File: src/rtl/update_dispatcher.sv
// update_dispatcher: FIFO-buffered initiator that issues one graph update per container pass
// Ports: clk, reset (sync active-high); host side wr_valid/wr_src/wr_dst/wr_e/wr_ready;
//   container side u_src/u_dst/u_e (held update), container_reset (start pulse), container_done (level);
//   status busy, fifo_count (occupancy), done_count (completed, wraps), drop_count (rejected, saturates).
//   Define COALESCE_EN to merge a write into the newest queued entry with the same (src,dst).
module update_dispatcher #(
  parameter int PRED_W   = 6,
  parameter int WEIGHT_W = 32,
  parameter int DEPTH    = 16,
  parameter int CNT_W    = 16
) (
  input  logic                   clk,
  input  logic                   reset,
  input  logic                   wr_valid,
  input  logic [PRED_W-1:0]      wr_src,
  input  logic [PRED_W-1:0]      wr_dst,
  input  logic [WEIGHT_W-1:0]    wr_e,
  output logic                   wr_ready,
  output logic [PRED_W-1:0]      u_src,
  output logic [PRED_W-1:0]      u_dst,
  output logic [WEIGHT_W-1:0]    u_e,
  output logic                   container_reset,
  input  logic                   container_done,
  output logic                   busy,
  output logic [$clog2(DEPTH):0] fifo_count,
  output logic [CNT_W-1:0]       done_count,
  output logic [CNT_W-1:0]       drop_count
);
  localparam int AW = $clog2(DEPTH);
  localparam logic [AW:0] FULL = (AW+1)'(DEPTH);
  typedef enum logic [1:0] {IDLE, PULSE, ARM, WAIT} state_t;
  state_t state;
  logic [PRED_W-1:0] mem_src [DEPTH];
  logic [PRED_W-1:0] mem_dst [DEPTH];
  logic [WEIGHT_W-1:0] mem_e [DEPTH];
  logic [AW-1:0] head, tail, last;
  logic pop, push, coal;
  assign last = tail - AW'(1);
  assign pop = (state == IDLE) && (fifo_count != '0);
`ifdef COALESCE_EN
  logic tail_match;
  assign tail_match = (fifo_count != '0) && (mem_src[last] == wr_src) && (mem_dst[last] == wr_dst);
  assign wr_ready = ((fifo_count < FULL) || tail_match) && !reset;
  assign coal = wr_valid && tail_match && !(pop && (fifo_count == (AW+1)'(1)));
`else
  assign wr_ready = (fifo_count < FULL) && !reset;
  assign coal = 1'b0;
`endif
  assign push = wr_valid && wr_ready && !coal;
  always_ff @(posedge clk) begin
    if (reset) begin
      head <= '0;
      tail <= '0;
      fifo_count <= '0;
      state <= IDLE;
      u_src <= '0;
      u_dst <= '0;
      u_e <= '0;
      container_reset <= 1'b0;
      busy <= 1'b0;
      done_count <= '0;
      drop_count <= '0;
    end else begin
      if (push) begin
        mem_src[tail] <= wr_src;
        mem_dst[tail] <= wr_dst;
        mem_e[tail] <= wr_e;
        tail <= tail + AW'(1);
      end
      if (coal) mem_e[last] <= wr_e;
      if (pop) head <= head + AW'(1);
      fifo_count <= fifo_count + (AW+1)'(push) - (AW+1)'(pop);
      if (wr_valid && !wr_ready && drop_count != '1) drop_count <= drop_count + CNT_W'(1);
      container_reset <= 1'b0;
      unique case (state)
        IDLE: if (pop) begin
          u_src <= mem_src[head];
          u_dst <= mem_dst[head];
          u_e <= mem_e[head];
          container_reset <= 1'b1;
          busy <= 1'b1;
          state <= PULSE;
        end
        PULSE: state <= ARM;
        ARM: state <= WAIT;
        WAIT: if (container_done) begin
          busy <= 1'b0;
          done_count <= done_count + CNT_W'(1);
          state <= IDLE;
        end
      endcase
    end
  end
endmodule
File: config.mk
export PLATFORM = asap7
export DESIGN_NAME = update_dispatcher
export DESIGN_NICKNAME = d
export VERILOG_FILES = /design/src/rtl/update_dispatcher.sv
export SDC_FILE = /design/constraint.sdc
export NUM_CORES = 1
export LEC_CHECK = 0
export CELL_PAD_IN_SITES_DETAIL_PLACEMENT = 2
export CELL_PAD_IN_SITES_GLOBAL_PLACEMENT = 2
export CORE_MARGIN = 1
export CORE_UTILIZATION = 39
export CORNER = WC
export DETAILED_ROUTE_END_ITERATION = 10
export DONT_BUFFER_PORTS = 1
export MAX_ROUTING_LAYER = M5
export PLACE_DENSITY = 0.87
export SYNTH_ARGS = -nofsm -noshare
export SYNTH_HDL_FRONTEND = slang
export SYNTH_SLANG_ARGS = --single-unit
File: constraint.sdc
# times in ps, capacitances in fF
create_clock -name clk -period 610 [get_ports clk]
set_input_delay 91.5 -clock clk [delete_from_list [all_inputs] [get_ports clk]]
set_output_delay 91.5 -clock clk [all_outputs]
set_load 5 [all_outputs]
## Word level (Yosys, flattened, before mapping)

Memories as Yosys holds them, arrays and structs flattened. A register that Yosys moved wholly into a read port is not among the register bits.
Cells that the tools add are included.

- Word-level logic and storage cells: 50
- Bits of input ports: 48
- Memories kept: 3
- Register bits: 49
- Memory bits (writable): 704
- Output and inout port bits: 84

- Eq/ne operators: 6
- $lt $le $gt $ge: 1
- Multiplexer cells: 10
- $add $sub $neg: 6
- Reductions and logical operators: 15
- Bitwise gates (word level): 1

Memory list:

| memory | words | width | rd ports | clocked after memory_dff | write ports | RTL line | text |
|---|---|---|---|---|---|---|---|
| mem_e | 16 | 32 | 1 | 1 | 1 | 35 | `logic [WEIGHT_W-1:0] mem_e [DEPTH];` |
| mem_dst | 16 | 6 | 1 | 1 | 1 | 34 | `logic [PRED_W-1:0] mem_dst [DEPTH];` |
| mem_src | 16 | 6 | 1 | 1 | 1 | 33 | `logic [PRED_W-1:0] mem_src [DEPTH];` |

Operators by type and width:

| kind | count |
|---|---|
| 16-bit by 1-bit adder with 16-bit output, second input constant | 2 |
| 16-bit inequality test, second input constant | 1 |
| 4-bit by 1-bit adder with 4-bit output, second input constant | 2 |
| 2-bit one-hot mux with 4 select lines | 1 |
| 1-bit 2-to-1 mux | 6 |
| 2-bit AND reduction | 3 |
| 5-bit by 1-bit adder with 5-bit output | 1 |
| 1-bit logical AND | 5 |
| 5-bit < comparator, second input constant | 1 |
| 5-bit nonzero test | 1 |
| 5-bit by 1-bit subtractor with 5-bit output | 1 |
| 2-bit == test, second input constant | 2 |
| 2-bit 2-to-1 mux | 2 |
| 2-bit inequality test, second input constant | 2 |
| 3-bit AND reduction | 1 |
| 2-bit by 1-bit == test with 1-bit output, second input constant | 1 |
| 1-bit logical NOT | 2 |
| 2-bit logical NOT | 1 |
| 1-bit one-hot mux with 2 select lines | 1 |
| 2-bit nonzero test | 1 |
| 2-bit OR reduction | 1 |
| 1-bit inverter | 1 |

## Longest topological paths before layout

Gate-level depths: netlist (run 1).

- Depth after elaboration: 6
- Mapped depth: 12
- Depth with buffers taken out: 9

## Worst setup path before layout (run 1)

No wires, ideal clock.

- Path kind: register -> register
- From: register fifo_count[1]
- To: register fifo_count[4]
- Stages on the path, launching flop included: 12
- Buffers on the path: 3
- Arrival: 572.4 ps
- Data required time: 580.0 ps
- Path slack: 7.6 ps
- Setup time: 30.0 ps
- Period minus slack after synthesis: 602.4 ps
- Cells stage by stage: DFFHQNx1 > AND5x1 > OR2x2 > BUFx2 > BUFx3 > BUFx2 > OR2x2 > FAx1 > NOR2x1 > AO32x1 > XNOR2x2 > NOR2x1

- Word-level cells in the longest chain between the ends: 5
- Elaborated cells between the ends (all ways): 7
- Those cells by class: 2 x add/sub; 1 x order compare; 4 x reduce/logical

RTL lines:

| what | RTL line | text |
|---|---|---|
| start, declared | 25 | `output logic [$clog2(DEPTH):0] fifo_count,` |
| start signal, assigned | 72 | `fifo_count <= fifo_count + (AW+1)'(push) - (AW+1)'(pop);` |
| 5-bit < comparator | 46 | `assign wr_ready = (fifo_count < FULL) && !reset;` |
| 1-bit logical AND | 46 |  |
| 1-bit logical AND | 49 | `assign push = wr_valid && wr_ready && !coal;` |
| 5-bit by 1-bit adder with 5-bit output | 72 |  |
| 5-bit by 1-bit subtractor with 5-bit output (*) | 72 |  |

Every way passes the cells marked *; elsewhere a longest branch is shown, timed or not.
A chain may end at the register's enable or synchronous reset.

## Final worst setup path (run 1)

- From: register fifo_count[2]
- To: register u_e[12] (read register of mem_e)

- Word-level cells in the longest chain between the ends: 3

RTL lines:

| what | RTL line | text |
|---|---|---|
| 5-bit nonzero test | 39 | `assign pop = (state == IDLE) && (fifo_count != '0);` |
| 1-bit logical AND | 39 |  |
| 2-bit AND reduction (no line) | n/a |  |
| end, declared | 21 | `output logic [WEIGHT_W-1:0] u_e,` |

No other way between the ends.

==> summary.txt, run 1 <==
Run status
  – Run status: finished with violations
  – Failing checks: max-slew violations

Route
  – M4 WL: 836 um
  – DRC viols: 0
  – WL final: roughly 12000 um
  – Routed via count: 34000
  – Antenna-violating nets left: 0
  – Routed wire per std cell: 2.96 um
  – M2 Wirelength: 5180 um
  – Drt via density: 8.20
  – WL M3: 6110 um
  – Initial drt markers: 861
  – Drt pass-1 iters: 4

STA
  – Tcrit/Tclk final: 92.1%
  – Slew @ Worst Pin: 378 ps
  – Fin. Hold Viols: 0
  – F_max: 1780 MHz
  – Final setup vio count: 0
  – Slew Viols, Final: 77
  – Final Skew: 18.2 ps
  – RSZ-0062 raised after global routing: false
  – Slew margin rel.: -18.0%
  – Final hold slack: 12.3 ps
  – Period minus WS final: 562 ps
  – Final total negative setup slack: 0 ps

Critical path
  – CP Data Arrival Time: between 600 and 700 ps
  – Startpoint Class: register
  – Worst setup EP type: register
  – Worst path required time: 728 ps
  – Critical path type: reg2reg
  – CP max FO: between 50 and 60

Clock network
  – CTS tree: done
  – Clock buffer depth: 3
  – Worst skew pair latency: ~150 ps
  – H-Tree Depth: 2
  – Clock Sinks: 797
  – Clock Pin Slew Worst Setup and Hold Paths: 29 ps
  – CTS Root Cell: BUFx8
  – Num CTS Buffers: 45
  – Post-CTS Resized: 0

Logic synthesis
  – Yosys warns: 1
  – Avg Cell Area, Syn: 0.130 um^2
  – Sequential area share after synthesis: about 45%
  – Distinct cells, synth: 33
  – Post-synthesis cell count: approximately 4000
  – Flop and latch count out of synthesis: roughly 800
  – Syn Nets: between 4000 and 5000
  – Mapped Area: 514 um^2

Layout
  – Fillers: 7464
  – Share of post-route cells with drive strength above 1: 20.5%
  – Leading cell type in the layout, fill and taps excluded: AO21x1
  – Nets: 3827
  – Post-layout instance area: around 530 um^2
  – Most frequent cells in the layout: 951 x AO21x1, 794 x DFFHQNx1, 652 x NOR2x1, 301 x AND2x2, 182 x NAND2x1
  – Core Util, Final: between 40 and 50%
  – P&R area growth vs syn: 3.06%
  – Diodes inserted: 0

Worst hold path
  – Worst hold path type: in2reg

Power
  – Cell Pwr Density: 6760 nW/um^2
  – VDD IR-drop max: 0.00324 V
  – Leakage: approximately 6.8 uW

Floorplanning
  – # IOs: around 130
  – DIE HEIGHT: 38.3 um
  – Die Footprint: 1470 um^2
  – Die Wd: 38.3 um
  – Std cell rows: 134
  – Std-Cell Core Area: approximately 1300 um^2
  – Initial Utilization: 39.2%

Job
  – Max Cap Violations: 0

Placement
  – Final HPWL DP: 7470 um
  – Port Buf Inserts: 0
  – Dpl cell area: between 500 and 600 um^2
  – GPL Wtd Cong: 0.592

Global routing
  – First-pass GRT wire length: 18600 um
  – Largest net degree at the start of global routing: 112
  – Remaining Overflow, GRT: 0
  – Number of global-route vias before repair: 32600
  – GRT Util Overall: roughly an eighth
==> logic make-up (layout without fill, tap and decap cells) <==
group | Yosys count | count (layout) | synth area share (%)
compound gates | 1337 | 1337 | 25.7
simple gates | 1232 | 1232 | 21.1
flops | 797 | 797 | 45.3
buf+inv | 577 | 430 | 7.33
xor+xnor | 17 | 17 | 0.537
fa+ha+maj | 1 | 1 | 0.0397
==> layout make-up <==
type / count / area (um^2) / area share [%]
tap: 336 / 9.80 / 1.85
inverter: 183 / 8.09 / 1.53
sequential: 797 / 232 / 43.9
multi-input combinational: 2587 / 244 / 46.0
timing repair buffer: 164 / 15.4 / 2.90
clock inverter: 12 / 1.85 / 0.350
clock buffer: 71 / 18.1 / 3.43
==> critical path, cell delays in order, from the launching register on <==
cell and delay (ps):
DFFHQNx1 111, AND5x1 76, OR2x2 40, BUFx5 71, BUFx6f 96, AO21x1 51
AND3x1 38
==> registers in the layout (all words and copies together), names as in the netlist <==
name,cells
fifo_count,5
state,2
tail,4
u_dst,6
mem_src,96
busy,1
u_e,32
done_count,16
u_src,6
container_reset,1
head,4
drop_count,16
mem_e,512
mem_dst,96
==> per-stage QoR <==
stage | instances | total power (uW) | worst slack (ps)
floorplan | 3961 | 2570 | 7.61
global placement | 4004 | 2640 | 77.2
detailed placement | 4004 | 2660 | 63.0
CTS | 4143 | 3590 | 54.4
global route | 4150 | 3680 | 35.9
finish | 4150 | 3580 | 47.9
==> routing by layer <==
metal  part of all wire [%]  up-vias  track usage (%)
M1                        -    12900                -
M2                       42    19700             23.8
M3                       50     1317             20.8
M4                      6.8      145             1.57
M5                      1.4        0             1.26
M6                        0        0                -
M7                        0        -                -
==> synth_stat cells <==
master,instances,area [um^2]
AND2x2,301,26.3
AND3x1,47,4.11
AND3x2,1,0.102
AND4x1,2,0.204
AND5x1,3,0.350
AND5x2,1,0.292
AO21x1,951,83.2
AO221x1,66,9.62
AO22x1,66,8.66
AO32x1,1,0.117
AOI21x1,3,0.350
BUFx2,349,25.4
BUFx3,41,3.59
BUFx6f,4,0.583
DFFHQNx1,797,232
FAx1,1,0.204
INVx1,183,8.00
NAND2x1,182,15.9
NOR2x1,652,57.0
NOR3x1,2,0.321
OA211x2,129,15.0
OA21x2,50,5.10
OA33x2,22,3.21
OAI21x1,16,1.87
OAI22x1,33,4.81
OR2x2,10,0.875
OR3x1,15,1.31
OR3x2,1,0.102
OR4x1,10,1.02
OR5x1,5,0.583
XNOR2x1,2,0.350
XNOR2x2,14,2.25
XOR2x2,1,0.160
==> repair_timing <==
action / CTS / global route
hold buffers: 56 / 7
setup buffers: 0 / 0
endpoints found under the hold margin: 714 / 10
==> final timing paths <==
check,startpoint,end,slack [ps],depth (start not counted)
worst min register to register,drop_count[13],drop_count[13],86,1
worst max register to register,fifo_count[2],u_e[12],48,6
worst max-delay path,fifo_count[2],u_e[12],48,6
worst min-delay path,wr_src[0],mem_src[5][0],12,2
==> where the power goes <==
part	switching [uW]	leakage [uW]	total (uW)	internal, uW
clock	438	0.409	934	496
combinational	514	3.86	1020	498
sequential	122	2.55	1630	1500
total	1070	6.83	3580	2500
(Power assumes the default switching activity.)
==> inputs of run 2 (changes only) <==
--- a/config.mk
+++ b/config.mk
@@ -7,13 +7,14 @@
 export LEC_CHECK = 0
 export CELL_PAD_IN_SITES_DETAIL_PLACEMENT = 2
 export CELL_PAD_IN_SITES_GLOBAL_PLACEMENT = 2
+export CORE_ASPECT_RATIO = 0.7
 export CORE_MARGIN = 1
-export CORE_UTILIZATION = 39
+export CORE_UTILIZATION = 30
 export CORNER = WC
 export DETAILED_ROUTE_END_ITERATION = 10
 export DONT_BUFFER_PORTS = 1
 export MAX_ROUTING_LAYER = M5
-export PLACE_DENSITY = 0.87
+export PLACE_DENSITY = 0.72
 export SYNTH_ARGS = -nofsm -noshare
 export SYNTH_HDL_FRONTEND = slang
 export SYNTH_SLANG_ARGS = --single-unit
==> run 2 against run 1 <==
  * The run now ends clean
  * Worst setup slack got worse by 7.6 ps
  * Maximum frequency fell by 1.3%
  * Clock skew fell by 3.8 ps
  * Non-clock buffer count fell by 16
  * Sequential share of layout area fell by 0.40 points
  * Sequential power barely moved
  * Flip-flop and latch count did not move
  * Critical path depth did not move
  * Clock-buffer cell count rose by 8
  * Die area rose by 29%
  * Combinational power barely moved
  * Critical endpoint is now u_e[27]
  * Largest cell class unchanged
  * Largest power group unchanged
  * Highest routed layer unchanged
==> summary.txt, run 2 (synthesized netlist as in run 1, its figures left out) <==
Run status
  – Run status: finished clean

Placement
  – Port Buf Inserts: 0 (unchanged)
  – GPL Wtd Cong: 0.574 (-3.0%)
  – Final HPWL DP: 7730 um (+3.4%)
  – Post-Place Cells: 3987 (-0.42%)
  – Dpl cell area: 504 um^2 (about the same)

Critical path
  – Startpoint Class: register
  – R2R setup slack: 40 ps (-8 ps)
  – CP max FO: 67 (+24%)
  – Worst setup EP type: register
  – Critical Path, Cell by Cell: AND5x1, OR2x2, BUFx6f, BUFx3, NAND2x1, OA211x2
  – Slowest Stage Delay on Critical Path: 121 ps (+10 ps)
  – Critical path type: reg2reg
  – Worst path required time: 721 ps (-7 ps)
  – CP top delay family: buffers and inverters
  – CP Data Arrival Time: 681 ps (about the same)
  – Slowest CP cell: BUFx3
  – Worst path bufs/invs: 2 (unchanged)

Floorplanning
  – Die Footprint: 1880 um^2 (+29%)
  – Initial Utilization: 30.3% (-8.9 points)
  – Die Wd: 51.5 um (+34%)
  – Std-Cell Core Area: 1690 um^2 (+29%)
  – Std cell rows: 127 (-5.2%)
  – # IOs: 132 (unchanged)
  – DIE HEIGHT: 36.6 um (-4.4%)

Route
  – Initial drt markers: 796 (-7.5%)
  – Drt via density: 8.11 (-1.1%)
  – M4 WL: 754 um (-9.8%)
  – M2 Wirelength: 5940 um (+15%)
  – Antenna-violating nets left: 0 (unchanged)
  – DRC viols: 0 (unchanged)
  – Routed wire per std cell: 3.09 um (+4.1%)
  – Routed via count: 33400 (-1.8%)
  – WL final: 12700 um (+3.3%)
  – Drt pass-1 iters: 4 (unchanged)
  – WL M3: 5790 um (-5.2%)

STA
  – Fin. Hold Viols: 0 (unchanged)
  – Slew @ Worst Pin: 298 ps (-79.8 ps)
  – Slew margin rel.: 6.96% (+25 points)
  – Period minus WS final: 570 ps (+7.61 ps)
  – Final Skew: 14.4 ps (-3.78 ps)
  – Final total negative setup slack: 0 ps (unchanged)
  – Slew Viols, Final: 0 (-100%)
  – F_max: 1760 MHz (-1.3%)
  – Final setup vio count: 0 (unchanged)
  – Tcrit/Tclk final: 93.4% (+1.2 points)
  – RSZ-0062 raised after global routing: false

Global routing
  – Busiest grt layer: M2
  – Remaining Overflow, GRT: 0 (unchanged)
  – First-pass GRT wire length: 18700 um (+0.78%)
  – GR Util M2: 20.2% (-3.6 points)
  – GRT Util Overall: 10.2% (-2.5 points)
  – M3 usage: 15.3% (-5.5 points)
  – Largest net degree at the start of global routing: 97 (-13%)
  – M4 GRT Util: 1.62% (+0.052 points)
  – Number of global-route vias before repair: 31300 (-4.2%)

Power
  – Leakage: 6.96 uW (+1.9%)
  – Share of total power in the clock network: 30.7% (+4.6 points)
  – VDD IR-drop max: 0.00319 V (-1.8%)
  – Flop pwr share: 42.5% (-3.0 points)
  – Cell Pwr Density: 7150 nW/um^2 (+5.8%)
  – Net Sw Power: 1080 uW (+0.69%)
  – Pwr Total: 3820 uW (+6.7%)
  – Internal: 2730 uW (+9.3%)
  – Comb power frac: 26.8% (-1.6 points)
  – Switching Share: 28.3% (-1.7 points)

Layout
  – Post-layout instance area: 534 um^2 (+0.91%)
  – Largest registers: mem_e x512, mem_dst x96, mem_src x96
  – Nets: 3812 (-0.39%)
  – Most frequent cells in the layout: 951 x AO21x1, 794 x DFFHQNx1, 652 x NOR2x1, 301 x AND2x2, 182 x NAND2x1
  – Reg with most FFs: mem_e
  – Fin cells: 4119 (-0.75%)
  – Share of post-route cells with drive strength above 1: 20.3% (-0.27 points)
  – Diodes inserted: 0 (unchanged)
  – Fillers: 8690 (+16%)
  – P&R area growth vs syn: 4.00%
  – Max reg flops: 512 (unchanged)
  – Leading cell type in the layout, fill and taps excluded: AO21x1

Clock network
  – Post-CTS Resized: 0 (unchanged)
  – Worst skew pair latency: 125 ps (-25 ps)
  – Clock buffer depth: 3 (unchanged)
  – Quantity of hold-fixing buffers added after cts: 46 (-18%)
  – Post-CTS setup buffers: 0 (unchanged)
  – Clock Sinks: 797 (unchanged)
  – H-Tree Depth: 2 (unchanged)
  – CTS Root Cell: BUFx16f
  – Num CTS Buffers: 46 (+2.2%)
  – CTS tree: done
  – Clock Pin Slew Worst Setup and Hold Paths: 22 ps (-7 ps)

Job
  – Max Cap Violations: 0 (unchanged)

Worst hold path
  – Worst hold path type: in2reg
==> run 2: cell types whose count changed in the layout (fill, tap and decap cells not counted), moves of 3 or more <==
cell	change
BUFx16f	-37
BUFx2	-14
BUFx24	+44
BUFx3	+6
BUFx4f	+6
BUFx5	-15
BUFx6f	+7
BUFx8	-5
INVx3	-3
==> run 2: power groups by stage <==
stage	combinational, uW	sequential [uW]	clock [uW]
2_1_floorplan	926	1640	0
3_3_place_gp	1000	1660	0
3_5_place_dp	1000	1660	0
4_1_cts	1030	1620	1190
5_1_grt	1080	1630	1230
6_report	1020	1620	1170
==> run 2: worst paths after layout <==
check / startpoint / end / cells after the start
worst max-delay path: fifo_count[3] / u_e[27] / 6
worst min-delay path: reset / drop_count[1] / 2
worst max register to register: fifo_count[3] / u_e[27] / 6
worst min register to register: drop_count[13] / drop_count[13] / 1
==> run 2: routing by layer <==
layer  part of all wire, %  vias up
M7                       0        -
M6                       0        0
M5                     1.8        0
M4                     5.9      195
M3                      46     1070
M2                      47    19300
M1                       -    12800
==> run 2: through the flow <==
| step | util, % | hold slack (ps) | setup WS, ps |
|---|---|---|---|
| floorplan | - | 80.8 | 7.61 |
| global placement | 29.8 | 83.1 | 73.4 |
| detailed placement | 29.8 | 86.5 | 67.6 |
| CTS | 31.5 | 13.7 | 52.1 |
| global route | 31.5 | 15.8 | 17.1 |
| finish | 31.5 | 26.4 | 40.3 |
==> run 2: layout make-up <==
cell class	count	area [um^2]	share of cell area, %
Inverter	183	8.11	1.52
Clock buffer	79	25.3	4.74
Multi-Input combinational cell	2587	244	45.6
Sequential cell	797	232	43.5
Timing Repair Buffer	148	14.1	2.65
Clock inverter	7	1.22	0.229
Tap cell	318	9.27	1.74
==> run 2: worst reg2reg max path, stage delays in order, from the launching register on <==
cell and delay, ps:
DFFHQNx1 97, AND5x1 72, OR2x2 41, BUFx6f 69
BUFx3 181, NAND2x1 35, OA211x2 60
==> inputs of run 3 (changes only) <==
--- a/config.mk
+++ b/config.mk
@@ -8,7 +8,7 @@
 export CELL_PAD_IN_SITES_DETAIL_PLACEMENT = 2
 export CELL_PAD_IN_SITES_GLOBAL_PLACEMENT = 2
 export CORE_ASPECT_RATIO = 0.7
-export CORE_MARGIN = 1
+export CORE_MARGIN = 1.2
 export CORE_UTILIZATION = 30
 export CORNER = WC
 export DETAILED_ROUTE_END_ITERATION = 10
==> run 3 against run 2 <==
  * First-iteration DRC count shrank 6.7%
  * Die area up 1.9%
  * Clock skew fell by 1.0 ps
  * Critical path type unchanged
  * Utilization is 0.10 points lower
==> summary.txt, run 3 (synthesized netlist as in run 1, its figures left out) <==
Layout
  – Fin cells: 4115 (-0.097%)
  – Max reg flops: 512 (unchanged)
  – Nets: 3812 (unchanged)
  – Most frequent cells in the layout: 951 x AO21x1, 794 x DFFHQNx1, 652 x NOR2x1, 301 x AND2x2, 182 x NAND2x1
  – Post-layout instance area: 532 um^2 (-0.43%)
  – Diodes inserted: 0 (unchanged)
  – Reg with most FFs: mem_e
  – P&R area growth vs syn: 3.55%
  – Largest registers: mem_e x512, mem_dst x96, mem_src x96
  – Share of post-route cells with drive strength above 1: 20.2% (-0.084 points)
  – Leading cell type in the layout, fill and taps excluded: AO21x1
  – Fillers: 8745 (+0.63%)

Critical path
  – CP startpoint: fifo_count[2]
  – CP Data Arrival Time: 649 ps (-32 ps)
  – R2R setup slack: 61 ps (+21 ps)
  – Startpoint Class: register
  – Worst path bufs/invs: 0 (-2)
  – CP max FO: 6 (-91%)
  – Critical Path End: fifo_count[4]
  – Worst setup EP type: register
  – Slowest Stage Delay on Critical Path: 106 ps (-15 ps)
  – Critical path's most frequent cell: NOR2x1
  – CP top delay family: simple AND/OR/NAND/NOR gates
  – Critical Path, Cell by Cell: AND5x1, OR2x2, XOR2x2, NOR2x1, FAx1, NOR2x1, AO32x1, XNOR2x2, NOR2x1
  – R2R Path End: fifo_count[4]
  – Worst r2r src: fifo_count[2]
  – Slowest CP cell: DFFHQNx1
  – Critical path type: reg2reg
  – Cell depth of the worst setup path: 9 (+3)
  – Worst r2r path cells: 9 (+3)
  – Worst path required time: 710 ps (-11 ps)

STA
  – Setup WS post-layout: 60.9 ps (+20.6 ps)
  – Final Skew: 13.4 ps (-1.02 ps)
  – F_max: 1820 MHz (+3.8%)
  – Slew margin rel.: 18.4% (+11 points)
  – RSZ-0062 raised after global routing: false
  – Slew @ Worst Pin: 261 ps (-36.5 ps)
  – Final total negative setup slack: 0 ps (unchanged)
  – Final hold slack: 28.3 ps (+1.99 ps)
  – Tcrit/Tclk final: 90.0% (-3.4 points)
  – Final setup vio count: 0 (unchanged)
  – Period minus WS final: 549 ps (-20.6 ps)
  – Slew Viols, Final: 0 (unchanged)
  – Fin. Hold Viols: 0 (unchanged)

Clock network
  – Clock Pin Slew Worst Setup and Hold Paths: 23 ps (about the same)
  – Worst skew pair latency: 126 ps (about the same)
  – CTS tree: done
  – Clock Sinks: 797 (unchanged)
  – Clock buffer depth: 3 (unchanged)
  – H-Tree Depth: 2 (unchanged)
  – Post-CTS setup buffers: 0 (unchanged)
  – CTS Root Cell: BUFx16f
  – Post-CTS Resized: 0 (unchanged)
  – Num CTS Buffers: 45 (-2.2%)

Run status
  – Run status: finished clean

Worst hold path
  – Worst hold path type: in2reg

Global routing
  – First-pass GRT wire length: 18800 um (+0.42%)
  – Number of global-route vias before repair: 31400 (+0.44%)
  – Largest net degree at the start of global routing: 100 (+3.1%)
  – GRT Util Overall: 10.2% (-0.043 points)
  – Remaining Overflow, GRT: 0 (unchanged)

Route
  – Initial drt markers: 743 (-6.7%)
  – WL final: 12900 um (+1.2%)
  – Routed wire per std cell: 3.13 um (+1.3%)
  – Routed via count: 33600 (+0.62%)
  – Antenna-violating nets left: 0 (unchanged)
  – Drt pass-1 iters: 5 (+1)
  – Drt via density: 8.17 (+0.72%)
  – DRC viols: 0 (unchanged)

Floorplanning
  – # IOs: 132 (unchanged)
  – DIE HEIGHT: 37.0 um (+1.1%)
  – Die Wd: 51.9 um (+0.78%)
  – Std-Cell Core Area: 1690 um^2 (-0.11%)
  – Std cell rows: 127 (unchanged)
  – Die Footprint: 1920 um^2 (+1.9%)
  – Initial Utilization: 30.3% (+0.033 points)

Placement
  – Dpl cell area: 504 um^2 (about the same)
  – Post-Place Cells: 3988 (+0.025%)
  – Dpl ws: 59.9 ps (-7.71 ps)
  – Final HPWL DP: 7800 um (+0.88%)
  – GPL Wtd Cong: 0.568 (-1.0%)
  – Port Buf Inserts: 0 (unchanged)

Power
  – Cell Pwr Density: 7090 nW/um^2 (-0.89%)
  – Leakage: 6.91 uW (-0.72%)
  – VDD IR-drop max: 0.00286 V (-10%)

Job
  – Max Cap Violations: 0 (unchanged)
-- run 3: cell type report --
| class | count | area [um^2] | share of cell area [%] |
|---|---|---|---|
| Inverter | 183 | 8.11 | 1.52 |
| Sequential cell | 797 | 232 | 43.7 |
| Tap cell | 318 | 9.27 | 1.74 |
| Clock inverter | 6 | 0.539 | 0.101 |
| Multi-Input combinational cell | 2587 | 244 | 45.8 |
| Clock buffer | 75 | 24.1 | 4.54 |
| Timing Repair Buffer | 149 | 13.7 | 2.58 |
-- run 3: layer usage --
metal | share of wire (%) | track usage [%] | routed length, um
M7 | 0 | - | 0
M6 | 0 | - | 0
M5 | 1.8 | 1.04 | 231
M4 | 6.0 | 1.57 | 777
M3 | 45 | 15.2 | 5840
M2 | 47 | 20.2 | 6010
-- run 3: timing repair --
action / CTS / global route
hold buffers: 46 / 0
endpoints found under the hold margin: 719 / 0
endpoints found under the setup margin: 0 / 0
-- run 3: how the worst min path moves through the flow --
| stage | from | to | slack (ps) | cells past startpoint |
|---|---|---|---|---|
| floorplan | drop_count[13] | drop_count[13] | 81 | 1 |
| global placement | drop_count[13] | drop_count[13] | 87 | 1 |
| detailed placement | drop_count[13] | drop_count[13] | 87 | 1 |
| CTS | reset | busy | 16 | 2 |
| global route | container_done | state[0] | 25 | 4 |
| finish | reset | busy | 28 | 2 |
-- run 3: power by group --
group | internal [uW] | total, uW | switching (uW)
registers | 1510 | 1630 | 121
clock network | 690 | 1120 | 434
logic | 499 | 1020 | 513
-- run 3: through the flow --
stage / utilization (%) / total power, uW
after global placement: 29.8 / 2660
after CTS: 31.4 / 3790
after global routing: 31.4 / 3890
after floorplan: - / 2570
final: 31.4 / 3770
after detailed placement: 29.8 / 2670
-- run 3: worst reg2reg max path: stages (launching register included) --
cell,delay [ps]
DFFHQNx1,106
AND5x1,59
OR2x2,46
XOR2x2,60
NOR2x1,24
FAx1,73
NOR2x1,41
AO32x1,56
XNOR2x2,42
NOR2x1,16
